File: src/rtl/warp_pkg.sv
// rtl/warp_pkg.sv - shared widths and per-warp lifecycle state for the warp status tracker
package warp_pkg;

  localparam int NUM_WARPS    = 16;
  localparam int WARPID_DEPTH = $clog2(NUM_WARPS);
  localparam int MAX_PENDING  = 4;
  localparam int PEND_DEPTH   = $clog2(MAX_PENDING + 1);

  typedef enum logic [1:0] {
    IDLE    = 2'd0,
    ACTIVE  = 2'd1,
    BARRIER = 2'd2,
    EXITING = 2'd3
  } warp_state_t;

endpackage

File: src/rtl/warp_state_table_if.sv
// rtl/warp_state_table_if.sv - launch/issue/writeback inputs and ready/status outputs of the warp tracker
interface warp_state_table_if;
  import warp_pkg::*;

  logic                    launch_valid;
  logic [NUM_WARPS-1:0]    launch_mask;
  logic                    issue_valid;
  logic [WARPID_DEPTH-1:0] issue_warp;
  logic                    issue_barrier;
  logic                    issue_exit;
  logic                    wb_valid;
  logic [WARPID_DEPTH-1:0] wb_warp;
  logic [NUM_WARPS-1:0]    ready;
  logic [NUM_WARPS-1:0]    active;
  logic                    all_done;
  logic                    barrier_release;
  logic                    err;

  modport master (
    output launch_valid, launch_mask, issue_valid, issue_warp, issue_barrier, issue_exit,
           wb_valid, wb_warp,
    input  ready, active, all_done, barrier_release, err
  );

  modport slave (
    input  launch_valid, launch_mask, issue_valid, issue_warp, issue_barrier, issue_exit,
           wb_valid, wb_warp,
    output ready, active, all_done, barrier_release, err
  );

endinterface

File: src/rtl/warp_state_entry.sv
// rtl/warp_state_entry.sv - one warp's lifecycle state, in-flight counter and protocol error strobe
module warp_state_entry
  import warp_pkg::*;
(
  input  logic        clk,
  input  logic        rst,
  input  logic        launch_hit,
  input  logic        issue_hit,
  input  logic        issue_barrier,
  input  logic        issue_exit,
  input  logic        wb_hit,
  input  logic        release_hit,
  output warp_state_t state,
  output logic        ready,
  output logic        err_strobe
);

  warp_state_t           state_next;
  logic [PEND_DEPTH-1:0] pending;
  logic [PEND_DEPTH-1:0] pending_next;
  logic                  issue_ok;
  logic                  wb_ok;

  assign ready    = (state == ACTIVE) && (pending < PEND_DEPTH'(MAX_PENDING));
  assign issue_ok = issue_hit && ready;
  assign wb_ok    = wb_hit && (pending != '0);

  always_ff @(posedge clk or posedge rst) begin
    if (rst) begin
      state   <= IDLE;
      pending <= '0;
    end else begin
      state   <= state_next;
      pending <= pending_next;
    end
  end

  always_comb begin
    state_next   = state;
    pending_next = pending;
    err_strobe   = 1'b0;

    // A simultaneous legal issue and retire cancel out on the counter.
    if (issue_ok && !wb_ok) begin
      pending_next = pending + 1'b1;
    end else if (wb_ok && !issue_ok) begin
      pending_next = pending - 1'b1;
    end

    if (issue_hit && !ready)                     err_strobe = 1'b1;
    if (wb_hit && (pending == '0))               err_strobe = 1'b1;
    if (issue_ok && issue_barrier && issue_exit) err_strobe = 1'b1;
    if (launch_hit && (state != IDLE))           err_strobe = 1'b1;

    unique case (state)
      IDLE: begin
        if (launch_hit) begin
          state_next   = ACTIVE;
          pending_next = '0;
        end
      end
      ACTIVE: begin
        if (issue_ok && issue_exit) begin
          state_next = EXITING;
        end else if (issue_ok && issue_barrier) begin
          state_next = BARRIER;
        end
      end
      BARRIER: begin
        if (release_hit) state_next = ACTIVE;
      end
      EXITING: begin
        if (pending_next == '0) state_next = IDLE;
      end
      default: state_next = IDLE;
    endcase
  end

endmodule

File: src/rtl/warp_state_table.sv
// rtl/warp_state_table.sv - per-warp status tracker producing the scheduler ready vector
module warp_state_table
  import warp_pkg::*;
(
  input  logic                clk,
  input  logic                rst,
  warp_state_table_if.slave   bus
);

  logic [NUM_WARPS-1:0] launch_hit;
  logic [NUM_WARPS-1:0] issue_dec;
  logic [NUM_WARPS-1:0] wb_dec;
  logic [NUM_WARPS-1:0] ready_vec;
  logic [NUM_WARPS-1:0] active_vec;
  logic [NUM_WARPS-1:0] is_active;
  logic [NUM_WARPS-1:0] is_barrier;
  logic [NUM_WARPS-1:0] err_vec;
  logic                 release_hit;
  logic                 barrier_release_q;
  logic                 err_q;
  warp_state_t          state_w [NUM_WARPS];

  assign launch_hit = bus.launch_valid ? bus.launch_mask : '0;

  always_comb begin
    issue_dec = '0;
    wb_dec    = '0;
    if (bus.issue_valid) issue_dec[bus.issue_warp] = 1'b1;
    if (bus.wb_valid)    wb_dec[bus.wb_warp]       = 1'b1;
  end

  for (genvar w = 0; w < NUM_WARPS; w++) begin : g_entry
    warp_state_entry u_entry (
      .clk           (clk),
      .rst           (rst),
      .launch_hit    (launch_hit[w]),
      .issue_hit     (issue_dec[w]),
      .issue_barrier (bus.issue_barrier),
      .issue_exit    (bus.issue_exit),
      .wb_hit        (wb_dec[w]),
      .release_hit   (release_hit),
      .state         (state_w[w]),
      .ready         (ready_vec[w]),
      .err_strobe    (err_vec[w])
    );
    assign is_active[w]  = (state_w[w] == ACTIVE);
    assign is_barrier[w] = (state_w[w] == BARRIER);
    assign active_vec[w] = (state_w[w] != IDLE);
  end

  // Only warps still able to reach the barrier hold it back; EXITING/IDLE never will.
  assign release_hit = ~|is_active && |is_barrier;

  always_ff @(posedge clk or posedge rst) begin
    if (rst) begin
      barrier_release_q <= 1'b0;
      err_q             <= 1'b0;
    end else begin
      barrier_release_q <= release_hit;
      err_q             <= err_q | (|err_vec);
    end
  end

  assign bus.ready           = ready_vec;
  assign bus.active          = active_vec;
  assign bus.all_done        = ~|active_vec;
  assign bus.barrier_release = barrier_release_q;
  assign bus.err             = err_q;

endmodule

File: src/flat_wrapper.sv
// flat-port wrapper written by rule: the top's interface ports become plain ports
module warp_state_table_flat import warp_pkg::*;
  (clk, rst, bus_launch_valid, bus_launch_mask, bus_issue_valid, bus_issue_warp, bus_issue_barrier, bus_issue_exit, bus_wb_valid, bus_wb_warp, bus_ready, bus_active, bus_all_done, bus_barrier_release, bus_err);
  warp_state_table_if bus_i ();
  input  logic clk;
  input  logic rst;
  input wire logic [$bits(bus_i.launch_valid)-1:0] bus_launch_valid;
  input wire logic [$bits(bus_i.launch_mask)-1:0] bus_launch_mask;
  input wire logic [$bits(bus_i.issue_valid)-1:0] bus_issue_valid;
  input wire logic [$bits(bus_i.issue_warp)-1:0] bus_issue_warp;
  input wire logic [$bits(bus_i.issue_barrier)-1:0] bus_issue_barrier;
  input wire logic [$bits(bus_i.issue_exit)-1:0] bus_issue_exit;
  input wire logic [$bits(bus_i.wb_valid)-1:0] bus_wb_valid;
  input wire logic [$bits(bus_i.wb_warp)-1:0] bus_wb_warp;
  output wire logic [$bits(bus_i.ready)-1:0] bus_ready;
  output wire logic [$bits(bus_i.active)-1:0] bus_active;
  output wire logic [$bits(bus_i.all_done)-1:0] bus_all_done;
  output wire logic [$bits(bus_i.barrier_release)-1:0] bus_barrier_release;
  output wire logic [$bits(bus_i.err)-1:0] bus_err;
  assign bus_i.launch_valid = bus_launch_valid;
  assign bus_i.launch_mask = bus_launch_mask;
  assign bus_i.issue_valid = bus_issue_valid;
  assign bus_i.issue_warp = bus_issue_warp;
  assign bus_i.issue_barrier = bus_issue_barrier;
  assign bus_i.issue_exit = bus_issue_exit;
  assign bus_i.wb_valid = bus_wb_valid;
  assign bus_i.wb_warp = bus_wb_warp;
  assign bus_ready = bus_i.ready;
  assign bus_active = bus_i.active;
  assign bus_all_done = bus_i.all_done;
  assign bus_barrier_release = bus_i.barrier_release;
  assign bus_err = bus_i.err;
  warp_state_table u_core (.clk(clk), .rst(rst), .bus(bus_i));
endmodule
File: config.mk
export PLATFORM = asap7
export DESIGN_NAME = warp_state_table_flat
export DESIGN_NICKNAME = d
export VERILOG_FILES = /design/src/rtl/warp_pkg.sv /design/src/rtl/warp_state_table_if.sv /design/src/rtl/warp_state_entry.sv /design/src/rtl/warp_state_table.sv /design/src/flat_wrapper.sv
export SDC_FILE = /design/constraint.sdc
export NUM_CORES = 1
export LEC_CHECK = 0
export BUFFER_PORTS_ARGS = -buffer_cell BUFx2_ASAP7_75t_R
export CAP_MARGIN = 5
export CELL_PAD_IN_SITES_DETAIL_PLACEMENT = 0
export CELL_PAD_IN_SITES_GLOBAL_PLACEMENT = 1
export CORE_MARGIN = 0.75
export CORE_UTILIZATION = 33
export CORNER = TC
export CTS_CLUSTER_DIAMETER = 40
export CTS_CLUSTER_SIZE = 10
export DETAILED_ROUTE_END_ITERATION = 12
export GPL_TIMING_DRIVEN = 0
export PLACE_DENSITY = 0.69
export SLEW_MARGIN = 20
export SYNTH_ARGS = -nofsm -noshare
export SYNTH_HDL_FRONTEND = slang
export SYNTH_HIERARCHICAL = 1
export SYNTH_MINIMUM_KEEP_SIZE = 0
export SYNTH_SLANG_ARGS = --single-unit
export TNS_END_PERCENT = 5
File: constraint.sdc
# times in ps, capacitances in fF
create_clock -name clk -period 830 [get_ports clk]
set_input_delay 83 -clock clk [delete_from_list [all_inputs] [get_ports clk]]
set_output_delay 83 -clock clk [all_outputs]
set_load 2 [all_outputs]
File: asap7_excerpts/config.mk
# From asap7/config.mk (excerpt)
# The design's config.mk overrides what is set with ?=.
export DONT_USE_CELLS          = *x1p*_ASAP7* *xp*_ASAP7*
export DONT_USE_CELLS          += SDF* ICG*
export IO_PLACER_H             ?= M4
export IO_PLACER_V             ?= M5
export MIN_ROUTING_LAYER       ?= M2
export MIN_CLK_ROUTING_LAYER   ?= M4
export MAX_ROUTING_LAYER       ?= M7
File: asap7_excerpts/tech.lef
# From asap7/lef/asap7_tech_1x_201209.lef (excerpt)
LAYER M1
  TYPE ROUTING ;
  DIRECTION VERTICAL ;
  PITCH 0.036 ;
  WIDTH 0.018 ;
END M1
LAYER M2
  TYPE ROUTING ;
  DIRECTION HORIZONTAL ;
  WIDTH 0.018 ;
  PITCH 0.045 0.036 ;
END M2
LAYER M3
  TYPE ROUTING ;
  DIRECTION VERTICAL ;
  PITCH 0.036 ;
  WIDTH 0.018 ;
END M3
LAYER M4
  TYPE ROUTING ;
  DIRECTION HORIZONTAL ;
  PITCH 0.048 ;
  WIDTH 0.024 ;
END M4
LAYER M5
  TYPE ROUTING ;
  DIRECTION VERTICAL ;
  PITCH 0.048 ;
  WIDTH 0.024 ;
END M5
LAYER M6
  TYPE ROUTING ;
  DIRECTION HORIZONTAL ;
  PITCH 0.064 ;
  WIDTH 0.032 ;
END M6
LAYER M7
  TYPE ROUTING ;
  DIRECTION VERTICAL ;
  PITCH 0.064 ;
  WIDTH 0.032 ;
  TYPE ROUTING ;
  DIRECTION VERTICAL ;
END M7
# From asap7/lef/asap7sc7p5t_28_R_1x_220121a.lef (excerpt)
SITE asap7sc7p5t
  CLASS CORE ;
  SIZE 0.054 BY 0.270 ;
END asap7sc7p5t
File: asap7_excerpts/setRC.tcl
# From asap7/setRC.tcl (excerpt)
# Resistance in kohm and capacitance in fF, per um of wire. Final timing uses extracted values instead.
set_layer_rc -layer M2 -resistance 4.62311E-02 -capacitance 1.84542E-01
set_layer_rc -layer M3 -resistance 3.63251E-02 -capacitance 1.53955E-01
set_layer_rc -layer M4 -resistance 2.03083E-02 -capacitance 1.89434E-01
set_layer_rc -layer M5 -resistance 1.93005E-02 -capacitance 1.71593E-01
set_layer_rc -layer M6 -resistance 1.18619E-02 -capacitance 1.76146E-01
set_layer_rc -layer M7 -resistance 1.25311E-02 -capacitance 1.47030E-01
set_wire_rc -signal -resistance 3.23151E-02 -capacitance 1.73323E-01
set_wire_rc -clock -resistance 5.13971E-02 -capacitance 1.44549E-01
File: asap7_excerpts/cells.lib
/* An excerpt, not the whole library; the values are those that the flow read. Cells: for some kinds
   of gate, the type with the most instances after synthesis (run 1). It also covers part of the
   worst setup path after synthesis (run 1). Delay tables are given for some arcs of that path, cut
   to the rows and columns near its slews and loads. Where several tables fit an arc's edges, the
   slowest sets its delay; tables that set no delay on this path are left out. Units and nominal
   conditions, the same in each file, are given once. Other cells, attributes and tables are
   omitted. */
/* asap7/lib/NLDM/asap7sc7p5t_AO_RVT_TT_nldm_211120.lib.gz */
library (asap7sc7p5t_AO_RVT_TT_nldm_211120) {
  delay_model : table_lookup;
  capacitive_load_unit (1,ff);
  leakage_power_unit : "1pW";
  time_unit : "1ps";
  voltage_unit : "1V";
  nom_temperature : 25;
  nom_voltage : 0.7;
  operating_conditions (PVT_0P7V_25C) {
    process : 1;
    temperature : 25;
    voltage : 0.7;
  }
  lu_table_template (delay_template_7x7_x1) {
    variable_1 : input_net_transition;
    variable_2 : total_output_net_capacitance;
  }
  cell (AO32x1_ASAP7_75t_R) {
    area : 0.11664;
    pin (Y) {
      direction : output;
      function : "(A1 * A2 * A3) + (B1 * B2)";
      timing () {
        related_pin : "B2";
        timing_sense : positive_unate;
        timing_type : combinational;
        when : "(A1 * A2 * !A3 * B1)";
        cell_fall (delay_template_7x7_x1) {
          index_1 ("10, 20");
          index_2 ("0.72, 1.44");
          values ( \
            "30.1156, 33.5554", \
            "33.2229, 36.674" \
          );
        }
      }
    }
    pin (A1) {
      direction : input;
      capacitance : 0.502399;
      rise_capacitance : 0.498511;
      fall_capacitance : 0.502399;
    }
    pin (A2) {
      direction : input;
      capacitance : 0.416872;
      rise_capacitance : 0.416872;
      fall_capacitance : 0.413182;
    }
    pin (A3) {
      direction : input;
      capacitance : 0.465327;
      rise_capacitance : 0.465327;
      fall_capacitance : 0.461051;
    }
    pin (B1) {
      direction : input;
      capacitance : 0.443051;
      rise_capacitance : 0.443051;
      fall_capacitance : 0.443037;
    }
    pin (B2) {
      direction : input;
      capacitance : 0.401133;
      rise_capacitance : 0.401133;
      fall_capacitance : 0.395474;
    }
  }
}
/* asap7/lib/NLDM/asap7sc7p5t_INVBUF_RVT_TT_nldm_220122.lib.gz */
library (asap7sc7p5t_INVBUF_RVT_TT_nldm_211120) {
  lu_table_template (delay_template_7x7_x1) {
    variable_1 : input_net_transition;
    variable_2 : total_output_net_capacitance;
  }
  cell (BUFx2_ASAP7_75t_R) {
    area : 0.0729;
    pin (Y) {
      direction : output;
      function : "A";
      timing () {
        related_pin : "A";
        timing_sense : positive_unate;
        timing_type : combinational;
        cell_rise (delay_template_7x7_x1) {
          index_1 ("5, 10");
          index_2 ("2.88, 5.76, 11.52, 23.04");
          values ( \
            "20.4947, 26.5415, 38.1179, 60.9729", \
            "22.2233, 28.3809, 39.8884, 62.7182" \
          );
        }
      }
    }
    pin (A) {
      direction : input;
      capacitance : 0.534279;
      rise_capacitance : 0.534279;
      fall_capacitance : 0.53423;
    }
  }
  cell (INVx1_ASAP7_75t_R) {
    area : 0.04374;
    leakage_power () {
      value : 51.1588;
    }
    pin (Y) {
      direction : output;
      function : "!A";
    }
    pin (A) {
      direction : input;
      capacitance : 0.619928;
      rise_capacitance : 0.619928;
      fall_capacitance : 0.619647;
    }
  }
}
/* asap7/lib/NLDM/asap7sc7p5t_SEQ_RVT_TT_nldm_220123.lib */
library (asap7sc7p5t_SEQ_RVT_TT_nldm_220123) {
  cell (DFFASRHQNx1_ASAP7_75t_R) {
    area : 0.37908;
    leakage_power () {
      value : 288.555;
    }
    pin (QN) {
      direction : output;
      function : "IQN";
    }
    pin (CLK) {
      direction : input;
      capacitance : 0.462899;
      rise_capacitance : 0.462899;
      fall_capacitance : 0.461096;
    }
    pin (D) {
      direction : input;
      capacitance : 0.561679;
      rise_capacitance : 0.561679;
      fall_capacitance : 0.558755;
    }
    pin (RESETN) {
      direction : input;
      capacitance : 0.73979;
      rise_capacitance : 0.73979;
      fall_capacitance : 0.737324;
    }
    pin (SETN) {
      direction : input;
      capacitance : 1.07945;
      rise_capacitance : 1.07724;
      fall_capacitance : 1.07945;
    }
    ff (IQN,IQNN) {
      clear : "!SETN";
      clocked_on : "CLK";
      next_state : "!D";
      preset : "!RESETN";
    }
  }
}
/* asap7/lib/NLDM/asap7sc7p5t_SIMPLE_RVT_TT_nldm_211120.lib.gz */
library (asap7sc7p5t_SIMPLE_RVT_TT_nldm_211120) {
  lu_table_template (delay_template_7x7_x1) {
    variable_1 : input_net_transition;
    variable_2 : total_output_net_capacitance;
  }
  cell (AND3x1_ASAP7_75t_R) {
    area : 0.08748;
    leakage_power () {
      value : 100.76;
    }
    pin (Y) {
      direction : output;
      function : "(A * B * C)";
      timing () {
        related_pin : "C";
        timing_sense : positive_unate;
        timing_type : combinational;
        cell_fall (delay_template_7x7_x1) {
          index_1 ("10, 20, 40");
          index_2 ("0.72, 1.44, 2.88");
          values ( \
            "17.0598, 19.7513, 24.6789", \
            "20.4921, 23.1757, 28.1149", \
            "25.9776, 28.7748, 33.8401" \
          );
        }
      }
    }
    pin (A) {
      direction : input;
      capacitance : 0.589755;
      rise_capacitance : 0.589102;
      fall_capacitance : 0.589755;
    }
    pin (B) {
      direction : input;
      capacitance : 0.553015;
      rise_capacitance : 0.553015;
      fall_capacitance : 0.541101;
    }
    pin (C) {
      direction : input;
      capacitance : 0.55229;
      rise_capacitance : 0.55229;
      fall_capacitance : 0.539277;
    }
  }
  cell (NOR2x1_ASAP7_75t_R) {
    area : 0.08748;
    pin (Y) {
      direction : output;
      function : "(!A * !B)";
      timing () {
        related_pin : "A";
        timing_sense : negative_unate;
        timing_type : combinational;
        cell_fall (delay_template_7x7_x1) {
          index_1 ("10, 20, 40");
          index_2 ("0.72, 1.44, 2.88, 5.76");
          values ( \
            "10.4794, 12.9493, 17.715, 27.2421", \
            "13.661, 16.4268, 21.2972, 30.6636", \
            "18.1092, 21.9899, 28.065, 37.7846" \
          );
        }
      }
    }
    pin (A) {
      direction : input;
      capacitance : 1.00136;
      rise_capacitance : 0.963743;
      fall_capacitance : 1.00136;
    }
    pin (B) {
      direction : input;
      capacitance : 1.01718;
      rise_capacitance : 1.01718;
      fall_capacitance : 1.01471;
    }
  }
  cell (OR4x1_ASAP7_75t_R) {
    area : 0.10206;
    pin (Y) {
      direction : output;
      function : "(A) + (B) + (C) + (D)";
      timing () {
        related_pin : "C";
        timing_sense : positive_unate;
        timing_type : combinational;
        cell_fall (delay_template_7x7_x1) {
          index_1 ("10, 20, 40");
          index_2 ("0.72, 1.44, 2.88");
          values ( \
            "37.0221, 41.0928, 47.6996", \
            "39.0437, 43.1296, 49.7185", \
            "42.902, 46.9748, 53.553" \
          );
        }
      }
    }
    pin (A) {
      direction : input;
      capacitance : 0.596175;
      rise_capacitance : 0.596175;
      fall_capacitance : 0.592498;
    }
    pin (B) {
      direction : input;
      capacitance : 0.551855;
      rise_capacitance : 0.541074;
      fall_capacitance : 0.551855;
    }
    pin (C) {
      direction : input;
      capacitance : 0.547777;
      rise_capacitance : 0.537029;
      fall_capacitance : 0.547777;
    }
    pin (D) {
      direction : input;
      capacitance : 0.567232;
      rise_capacitance : 0.554792;
      fall_capacitance : 0.567232;
    }
  }
  cell (OR5x1_ASAP7_75t_R) {
    area : 0.11664;
    pin (Y) {
      direction : output;
      function : "(A) + (B) + (C) + (D) + (E)";
      timing () {
        related_pin : "E";
        timing_sense : positive_unate;
        timing_type : combinational;
        cell_fall (delay_template_7x7_x1) {
          index_1 ("5, 10, 20");
          index_2 ("0.72, 1.44, 2.88");
          values ( \
            "45.4282, 49.9858, 57.2298", \
            "46.5301, 51.051, 58.3369", \
            "48.4148, 52.9409, 60.2208" \
          );
        }
      }
    }
    pin (A) {
      direction : input;
      capacitance : 0.516661;
      rise_capacitance : 0.516661;
      fall_capacitance : 0.515297;
    }
    pin (B) {
      direction : input;
      capacitance : 0.469667;
      rise_capacitance : 0.458156;
      fall_capacitance : 0.469667;
    }
    pin (C) {
      direction : input;
      capacitance : 0.468006;
      rise_capacitance : 0.456165;
      fall_capacitance : 0.468006;
    }
    pin (D) {
      direction : input;
      capacitance : 0.468636;
      rise_capacitance : 0.457041;
      fall_capacitance : 0.468636;
    }
    pin (E) {
      direction : input;
      capacitance : 0.505944;
      rise_capacitance : 0.493509;
      fall_capacitance : 0.505944;
    }
  }
}
== Cells and area after synthesis (run 1), for the excerpt's cell types ==
Cells by type
  INVx1: count 105, total area 4.593 um2
  AND3x1: count 87, total area 7.611 um2
  DFFASRHQNx1: count 82, total area 31.085 um2
  NOR2x1: count 51, total area 4.461 um2
  OR4x1: count 24, total area 2.449 um2
  OR5x1: count 20, total area 2.333 um2
  AO32x1: count 16, total area 1.866 um2
  BUFx2: count 6, total area 0.437 um2
  types not in the excerpt (28): count 514, total area 61.061 um2
  all cells: count 905, total area 115.896 um2

== Worst setup path after synthesis (run 1), arc by arc ==
Ideal clock, no wire load.
Start of the path
  path type: input port to flip-flop
  arrival at the input port: 83.0 ps
Arc by arc
  BUFx2: pins A to Y, edge in and out rise to rise, input transition 0.0 ps, fanout 10, load 6.15 fF, cell delay 25.5 ps
  NOR2x1: pins A to Y, edge in and out rise to fall, input transition 30.6 ps, fanout 4, load 2.13 fF, cell delay 22.0 ps
  AND4x1: pins D to Y, edge in and out fall to fall, input transition 24.1 ps, fanout 6, load 3.75 fF, cell delay 33.2 ps
  AND3x1: pins C to Y, edge in and out fall to fall, input transition 28.2 ps, fanout 3, load 1.99 fF, cell delay 27.4 ps
  OR5x1: pins E to Y, edge in and out fall to fall, input transition 17.2 ps, fanout 1, load 0.40 fF, cell delay 45.9 ps
  AO32x1: pins B2 to Y, edge in and out fall to fall, input transition 13.7 ps, fanout 1, load 0.55 fF, cell delay 30.4 ps
  OR4x1: pins C to Y, edge in and out fall to fall, input transition 10.8 ps, fanout 1, load 0.51 fF, cell delay 36.0 ps
  OR5x1: pins E to Y, edge in and out fall to fall, input transition 12.5 ps, fanout 1, load 0.57 fF, cell delay 46.0 ps
  OR4x1: pins D to Y, edge in and out fall to fall, input transition 15.0 ps, fanout 1, load 0.57 fF, cell delay 37.8 ps
  OR4x1: pins D to Y, edge in and out fall to fall, input transition 13.0 ps, fanout 1, load 0.56 fF, cell delay 37.3 ps
End of the path
  arrival: 424.5 ps
  data required time: 821.5 ps
  path slack: 397.0 ps

==> impl_metrics.env, run 1 <==
export IMPL_pwr_density_cell_nw_per_um2=4950
export IMPL_power_frac_seq_pct=28.3
export IMPL_min_period_over_period_pct=55.4
export IMPL_setup_viol=0
export IMPL_drtPass1Iterations=4
export IMPL_yosysTopAreaCellShare_pct=26.8
export IMPL_worstPathMaxFanout=8
export IMPL_yosys_area_top_type="DFFASRHQNx1"
export IMPL_drcViolationCount=0
export IMPL_dieArea_um2=410
export IMPL_mostFrequentLayoutCell="INVx1"
export IMPL_grt_use_total_pct=8.78
export IMPL_clkTransAtPathRegs_ps=25
export IMPL_pin_count=66
export IMPL_wl_per_cell_um=2.51
export IMPL_grt_pass1_wl_um=4500
export IMPL_p_leak_nw=113
export IMPL_initial_core_util_pct=33.3
export IMPL_h_tree_depth=3
export IMPL_die_w_um=20.2
export IMPL_wl_m3_um=1450
export IMPL_worstPathArrival_ps=376
export IMPL_post_route_min_period_ps=459
export IMPL_async_flop_share_pct=100
export IMPL_rsz0062_at_grt="false"
export IMPL_antenna_cells=0
export IMPL_critPathKind="register to output port"
export IMPL_cts_num_sinks=82
export IMPL_viasPerCell=8.02
export IMPL_grt_pass1_vias=8285
export IMPL_reg2reg_to="u_core/g_entry[12].u_entry/state[1]"
export IMPL_critical_path_required_ps=747
export IMPL_p_clk_share_pct=11.2
export IMPL_p_int_uw=360
export IMPL_combPwrFrac_pct=60.5
export IMPL_most_common_layout_cells="INVx1, AND3x1, DFFASRHQNx1, TIEHIx1, AND2x2"
export IMPL_cts_root_buf="BUFx4"
export IMPL_end_kind="output port"
export IMPL_p_sw_uw=278
export IMPL_cap_violations=0
export IMPL_syn_instance_count=905
export IMPL_ant_nets=0
export IMPL_cts_tree="built"
export IMPL_power_uw=638
export IMPL_synth_distinct_cells=36
export IMPL_port_buffers=61
export IMPL_grt_overflow_total=0
export IMPL_clock_latency_ps=68
export IMPL_wirelength_um=2980
export IMPL_ys_flop_type="DFFASRHQNx1"
export IMPL_finalSetupTns_ps=0
export IMPL_switching_share_pct=43.5
export IMPL_fmax_mhz=2180
export IMPL_drive_gt1_share_pct=33.4
export IMPL_ys_seq_area_share_pct=26.8
export IMPL_r2r_slack_ps=424
export IMPL_dp_final_hpwl_um=2230
export IMPL_reg2reg_from="u_core/g_entry[15].u_entry/state[1]"
export IMPL_drt_iter0_drc=388
export IMPL_worstMarginPinSlew_ps=227
export IMPL_cts_buffers_inserted=9
export IMPL_area_growth_pct=11.4
export IMPL_fill_cells=1700
export IMPL_route_m4_wl_um=229
export IMPL_dr_total_vias=9511
export IMPL_finalHoldViolCount=0
export IMPL_cts_hold_buf=0
export IMPL_report_final_slew_viol_count=0
export IMPL_synthTopCellsByArea="DFFASRHQNx1, AND3x1, AND2x2"
export IMPL_coreArea_um2=348
export IMPL_grt_max_degree=49
export IMPL_cts_resized=0
export IMPL_clock_skew_final_ps=4.38
export IMPL_ys_warnings_count=49
export IMPL_cp_start_kind="register"
export IMPL_fp_row_count=69
export IMPL_status="complete, no violations"
export IMPL_ys_seq_elements=82
export IMPL_gp_congestion=0.584
export IMPL_nets=1075
export IMPL_m2Wirelength_um=1240
export IMPL_syn_area_um2=116
export IMPL_slew_headroom_pct=29.2
export IMPL_die_h_um=20.2
export IMPL_syn_avg_cell_area_um2=0.128
export IMPL_ir_worst_vdd_v=0.00102
export IMPL_hold_class="input pin to asynchronous set/reset pin"
export IMPL_postCtsSetupRepairBufs=0
export IMPL_reg2reg_depth=12
export IMPL_clock_path_buffers=2
==> registers in the layout, indices dropped and copies added (netlist names) <==
register,count
u_core/bus.err,1
u_core/g_entry.u_entry/state,32
u_core/bus.barrier_release,1
u_core/g_entry.u_entry/pending,48
==> power by group through the flow <==
| stage | Sequential (mW) | Combinational [mW] | Clock (mW) |
|---|---|---|---|
| after floorplan | 0.178 | 0.326 | 0 |
| after global placement | 0.183 | 0.384 | 0 |
| after detailed placement | 0.184 | 0.384 | 0 |
| after CTS | 0.181 | 0.386 | 0.0737 |
| after global routing | 0.184 | 0.403 | 0.0778 |
| final | 0.181 | 0.386 | 0.0713 |
==> worst max path at each step <==
stage | startpoint | endpoint | slack (ps) | depth (start not counted)
2_1_floorplan | bus_wb_warp[3] | u_core/bus.err | 397 | 10
3_3_place_gp | bus_wb_warp[1] | u_core/bus.err | 341 | 11
3_5_place_dp | bus_wb_warp[1] | u_core/bus.err | 340 | 11
4_1_cts | u_core/g_entry[3].u_entry/state[1] | bus_all_done | 365 | 8
5_1_grt | u_core/g_entry[3].u_entry/state[1] | bus_all_done | 355 | 8
6_report | u_core/g_entry[3].u_entry/state[1] | bus_all_done | 371 | 8
==> area by class of cell <==
type / instances / area (µm²) / share of cell area, %
clock inverter: 2 / 0.146 / 0.113
clock buffer: 13 / 1.41 / 1.10
buffer: 37 / 6.82 / 5.29
sequential: 82 / 31.1 / 24.1
multi-input combinational: 630 / 69.3 / 53.7
inverter: 139 / 7.98 / 6.18
tie: 82 / 3.59 / 2.78
timing repair buffer: 63 / 4.74 / 3.67
tap: 138 / 4.02 / 3.12
==> logic make-up (layout without fill, tap and decap cells) <==
logic type             count (synthesis)  after routing  share of synthesized area, %
AND/OR/NAND/NOR                      389            389                          32.6
flip-flops                            82             82                          26.8
XOR/XNOR                              16             16                          2.21
buffers and inverters                176            254                          12.8
AO/OA/AOI/OAI                        225            225                          25.0
other                                 17             82                         0.642
==> through the flow <==
stage | instances | cell area (µm²) | setup WS (ps) | utilization, % | hold WS, ps
final | 1186 | 129 | 371 | 37.1 | 56.3
after floorplan | 970 | 119 | 397 | - | 67.0
after global routing | 1186 | 129 | 355 | 37.1 | 57.8
after global placement | 1169 | 127 | 341 | 36.5 | 73.2
after CTS | 1186 | 129 | 365 | 37.1 | 54.9
after detailed placement | 1171 | 128 | 340 | 36.6 | 73.0
==> synthesized netlist by cell type (13+ instances only) <==
cell           n
AND2x2        70
AND3x1        87
AND4x1        17
AND4x2        16
AO21x1        48
AO221x1       35
AO32x1        16
AO33x2        15
AOI211x1      16
AOI221x1      16
BUFx12f       16
BUFx6f        15
DFFASRHQNx1   82
INVx1        105
INVx2         18
INVx8         16
NAND2x1       49
NOR2x1        51
NOR3x1        15
OA211x2       17
OA21x2        32
OAI22x1       24
OR2x2         13
OR4x1         24
OR4x2         16
OR5x1         20
TIEHIx1       17
XNOR2x2       15
==> metal layers <==
layer | global-route usage [%] | share of wire [%]
M2 | 22.0 | 42
M4 | 1.76 | 7.7
M6 | 0 | 0
M7 | 0 | 0
M5 | 2.10 | 2.1
M3 | 17.0 | 49
==> critical path: stages, from the launching register on <==
cell         delay, ps
DFFASRHQNx1         61
BUFx6f              24
INVx2               17
OR2x6               30
OR4x1               44
OR5x1               48
OR5x1               51
INVx2               10
BUFx2               20
No activity file was read; power rests on OpenSTA's default activity.
==> inputs of run 2 (changes only) <==
Clock period 830 ps to 429 ps, I/O delays scaled along.
==> run 2 against run 1 <==
- clock-buffer cell count is the same
- final area grew 0.93%
- global-route usage is the same
- critical path depth grew 4
- worst setup slack lost 350 ps
- critical path type is now register to register
- critical endpoint is now u_core/g_entry[7].u_entry/state[1]
==> impl_metrics.env, run 2 (synthesis results as in run 1) <==
export IMPL_status="complete, no violations"
export IMPL_drcViolationCount=0
export IMPL_pwr_density_cell_nw_per_um2=9550
export IMPL_initial_core_util_pct=33.3
export IMPL_combPwrFrac_pct=60.9
export IMPL_pin_count=66
export IMPL_final_area_um2=130
export IMPL_p_clk_share_pct=11.1
export IMPL_dp_final_hpwl_um=2230
export IMPL_cts_root_buf="BUFx4"
export IMPL_worstPathArrival_ps=470
export IMPL_finalHoldViolCount=0
export IMPL_drt_iter0_drc=420
export IMPL_critPathKind="register to register"
export IMPL_cts_tree="built"
export IMPL_grt_overflow_total=0
export IMPL_setup_ws_ps=22.3
export IMPL_multi_input_area_um2=69.3
export IMPL_rsz0062_at_grt="false"
export IMPL_nets=1089
export IMPL_mostFrequentLayoutCell="INVx1"
export IMPL_top_register="u_core/g_entry.u_entry/pending"
export IMPL_grt_pass1_vias=8285
export IMPL_coreArea_um2=348
export IMPL_critical_path_max_stage_delay_ps=63
export IMPL_drtPass1Iterations=5
export IMPL_grt_max_degree=49
export IMPL_antenna_cells=0
export IMPL_slew_headroom_pct=29.1
export IMPL_pre_cts_ws_ps=-21.1
export IMPL_finalSetupTns_ps=0
export IMPL_most_common_layout_cells="INVx1, AND3x1, DFFASRHQNx1, TIEHIx1, AND2x2"
export IMPL_die_h_um=20.2
export IMPL_report_final_slew_viol_count=0
export IMPL_postLayoutCoreUtil_pct=37.4
export IMPL_ant_nets=0
export IMPL_crit_chain="BUFx6f -> INVx2 -> INVx1 -> AO22x1 -> AO221x2 -> OR4x1 -> NOR2x1 -> BUFx6f -> BUFx6f -> AND2x2 -> AO21x1 -> OAI22x1"
export IMPL_gp_congestion=0.584
export IMPL_drive_gt1_share_pct=34.3
export IMPL_clock_path_buffers=2
export IMPL_fill_cells=1711
export IMPL_grt_pass1_wl_um=4500
export IMPL_seq_area_um2=31.1
export IMPL_cpMostUsedCell="BUFx6f"
export IMPL_power_mw=1.24
export IMPL_grt_use_total_pct=8.78
export IMPL_top_regs="u_core/g_entry.u_entry/pending x48, u_core/g_entry.u_entry/state x32"
export IMPL_post_route_min_period_ps=407
export IMPL_switching_share_pct=43.3
export IMPL_clock_skew_final_ps=4.44
export IMPL_crit_path_top_delay_cell="DFFASRHQNx1"
export IMPL_ir_worst_vdd_v=0.00197
export IMPL_power_frac_seq_pct=28.0
export IMPL_min_period_over_period_pct=94.8
export IMPL_worstPathMaxFanout=12
export IMPL_critical_path_required_ps=492
export IMPL_hold_class="input pin to asynchronous set/reset pin"
export IMPL_viasPerCell=7.97
export IMPL_largest_reg_flops=48
export IMPL_dieArea_um2=410
export IMPL_wirelength_um=2990
export IMPL_area_growth_pct=12.4
export IMPL_clkTransAtPathRegs_ps=25
export IMPL_cap_violations=0
export IMPL_h_tree_depth=3
export IMPL_clock_latency_ps=68
export IMPL_port_buffers=61
export IMPL_dr_total_vias=9566
export IMPL_fmax_mhz=2460
export IMPL_die_w_um=20.2
export IMPL_cp_start_kind="register"
export IMPL_cts_buffers_inserted=9
export IMPL_p_sw_uw=539
export IMPL_p_int_uw=705
export IMPL_wl_per_cell_um=2.50
export IMPL_p_leak_nw=115
export IMPL_cts_hold_buf=0
export IMPL_placed_area_um2=128
export IMPL_worstMarginPinSlew_ps=227
export IMPL_end_kind="register"
export IMPL_setup_viol=0
export IMPL_cts_num_sinks=82
export IMPL_fp_row_count=69
==> run 2: cell count changes in the layout (fill, tap and decap cells not counted), sizes merged <==
cell	change
BUF	+14
==> run 2: metal layers <==
layer	vias up	global-route usage, %	wire length (µm)
M1	3541	-	-
M2	5375	22.0	1230
M3	591	17.0	1460
M4	59	1.76	233
M5	0	2.10	62
M6	0	0	0
M7	-	0	0
==> run 2: area by class of cell <==
class	count	share of cell area, %
timing repair buffer	77	4.58
clock buffer	13	1.09
tap	138	3.09
buffer	37	5.17
clock inverter	2	0.112
tie	82	2.75
sequential	82	23.9
inverter	139	6.17
multi-input combinational	630	53.2
==> run 2: final timing paths <==
path,startpoint,to,slack [ps],cells after the start
max,u_core/g_entry[12].u_entry/state[1],u_core/g_entry[7].u_entry/state[1],22,12
min,rst,u_core/bus.err,16,2
max reg2reg,u_core/g_entry[12].u_entry/state[1],u_core/g_entry[7].u_entry/state[1],22,12
min reg2reg,u_core/g_entry[13].u_entry/state[1],u_core/g_entry[13].u_entry/state[1],72,2
max in group asynchronous,rst,u_core/g_entry[1].u_entry/pending[1],371,2
min in group clk,bus_launch_mask[14],u_core/g_entry[14].u_entry/pending[0],38,4
==> run 2: metrics by stage <==
stage	std cells	hold slack (ps)
finish	1200	16.2
global route	1200	17.7
CTS	1186	14.8
detailed placement	1171	73.0
global placement	1169	73.2
floorplan	970	26.9
==> run 2: timing repair <==
item | in CTS | in global routing
gates resized for setup | 0 | 7
setup buffers | 0 | 14
setup endpoints to repair | 0 | 1
==> run 2: critical path, delay by kind of cell (launching register included) <==
kind / cells / cell delay, ps
flops: 1 / 63
simple gates: 3 / 112
compound gates: 4 / 95
buf+inv: 5 / 125
==> run 2: power by group through the flow <==
stage	Sequential, mW	Combinational (mW)	Clock (mW)
global route	0.354	0.790	0.150
detailed placement	0.355	0.744	0
finish	0.349	0.757	0.138
global placement	0.355	0.743	0
CTS	0.349	0.746	0.143
floorplan	0.345	0.630	0
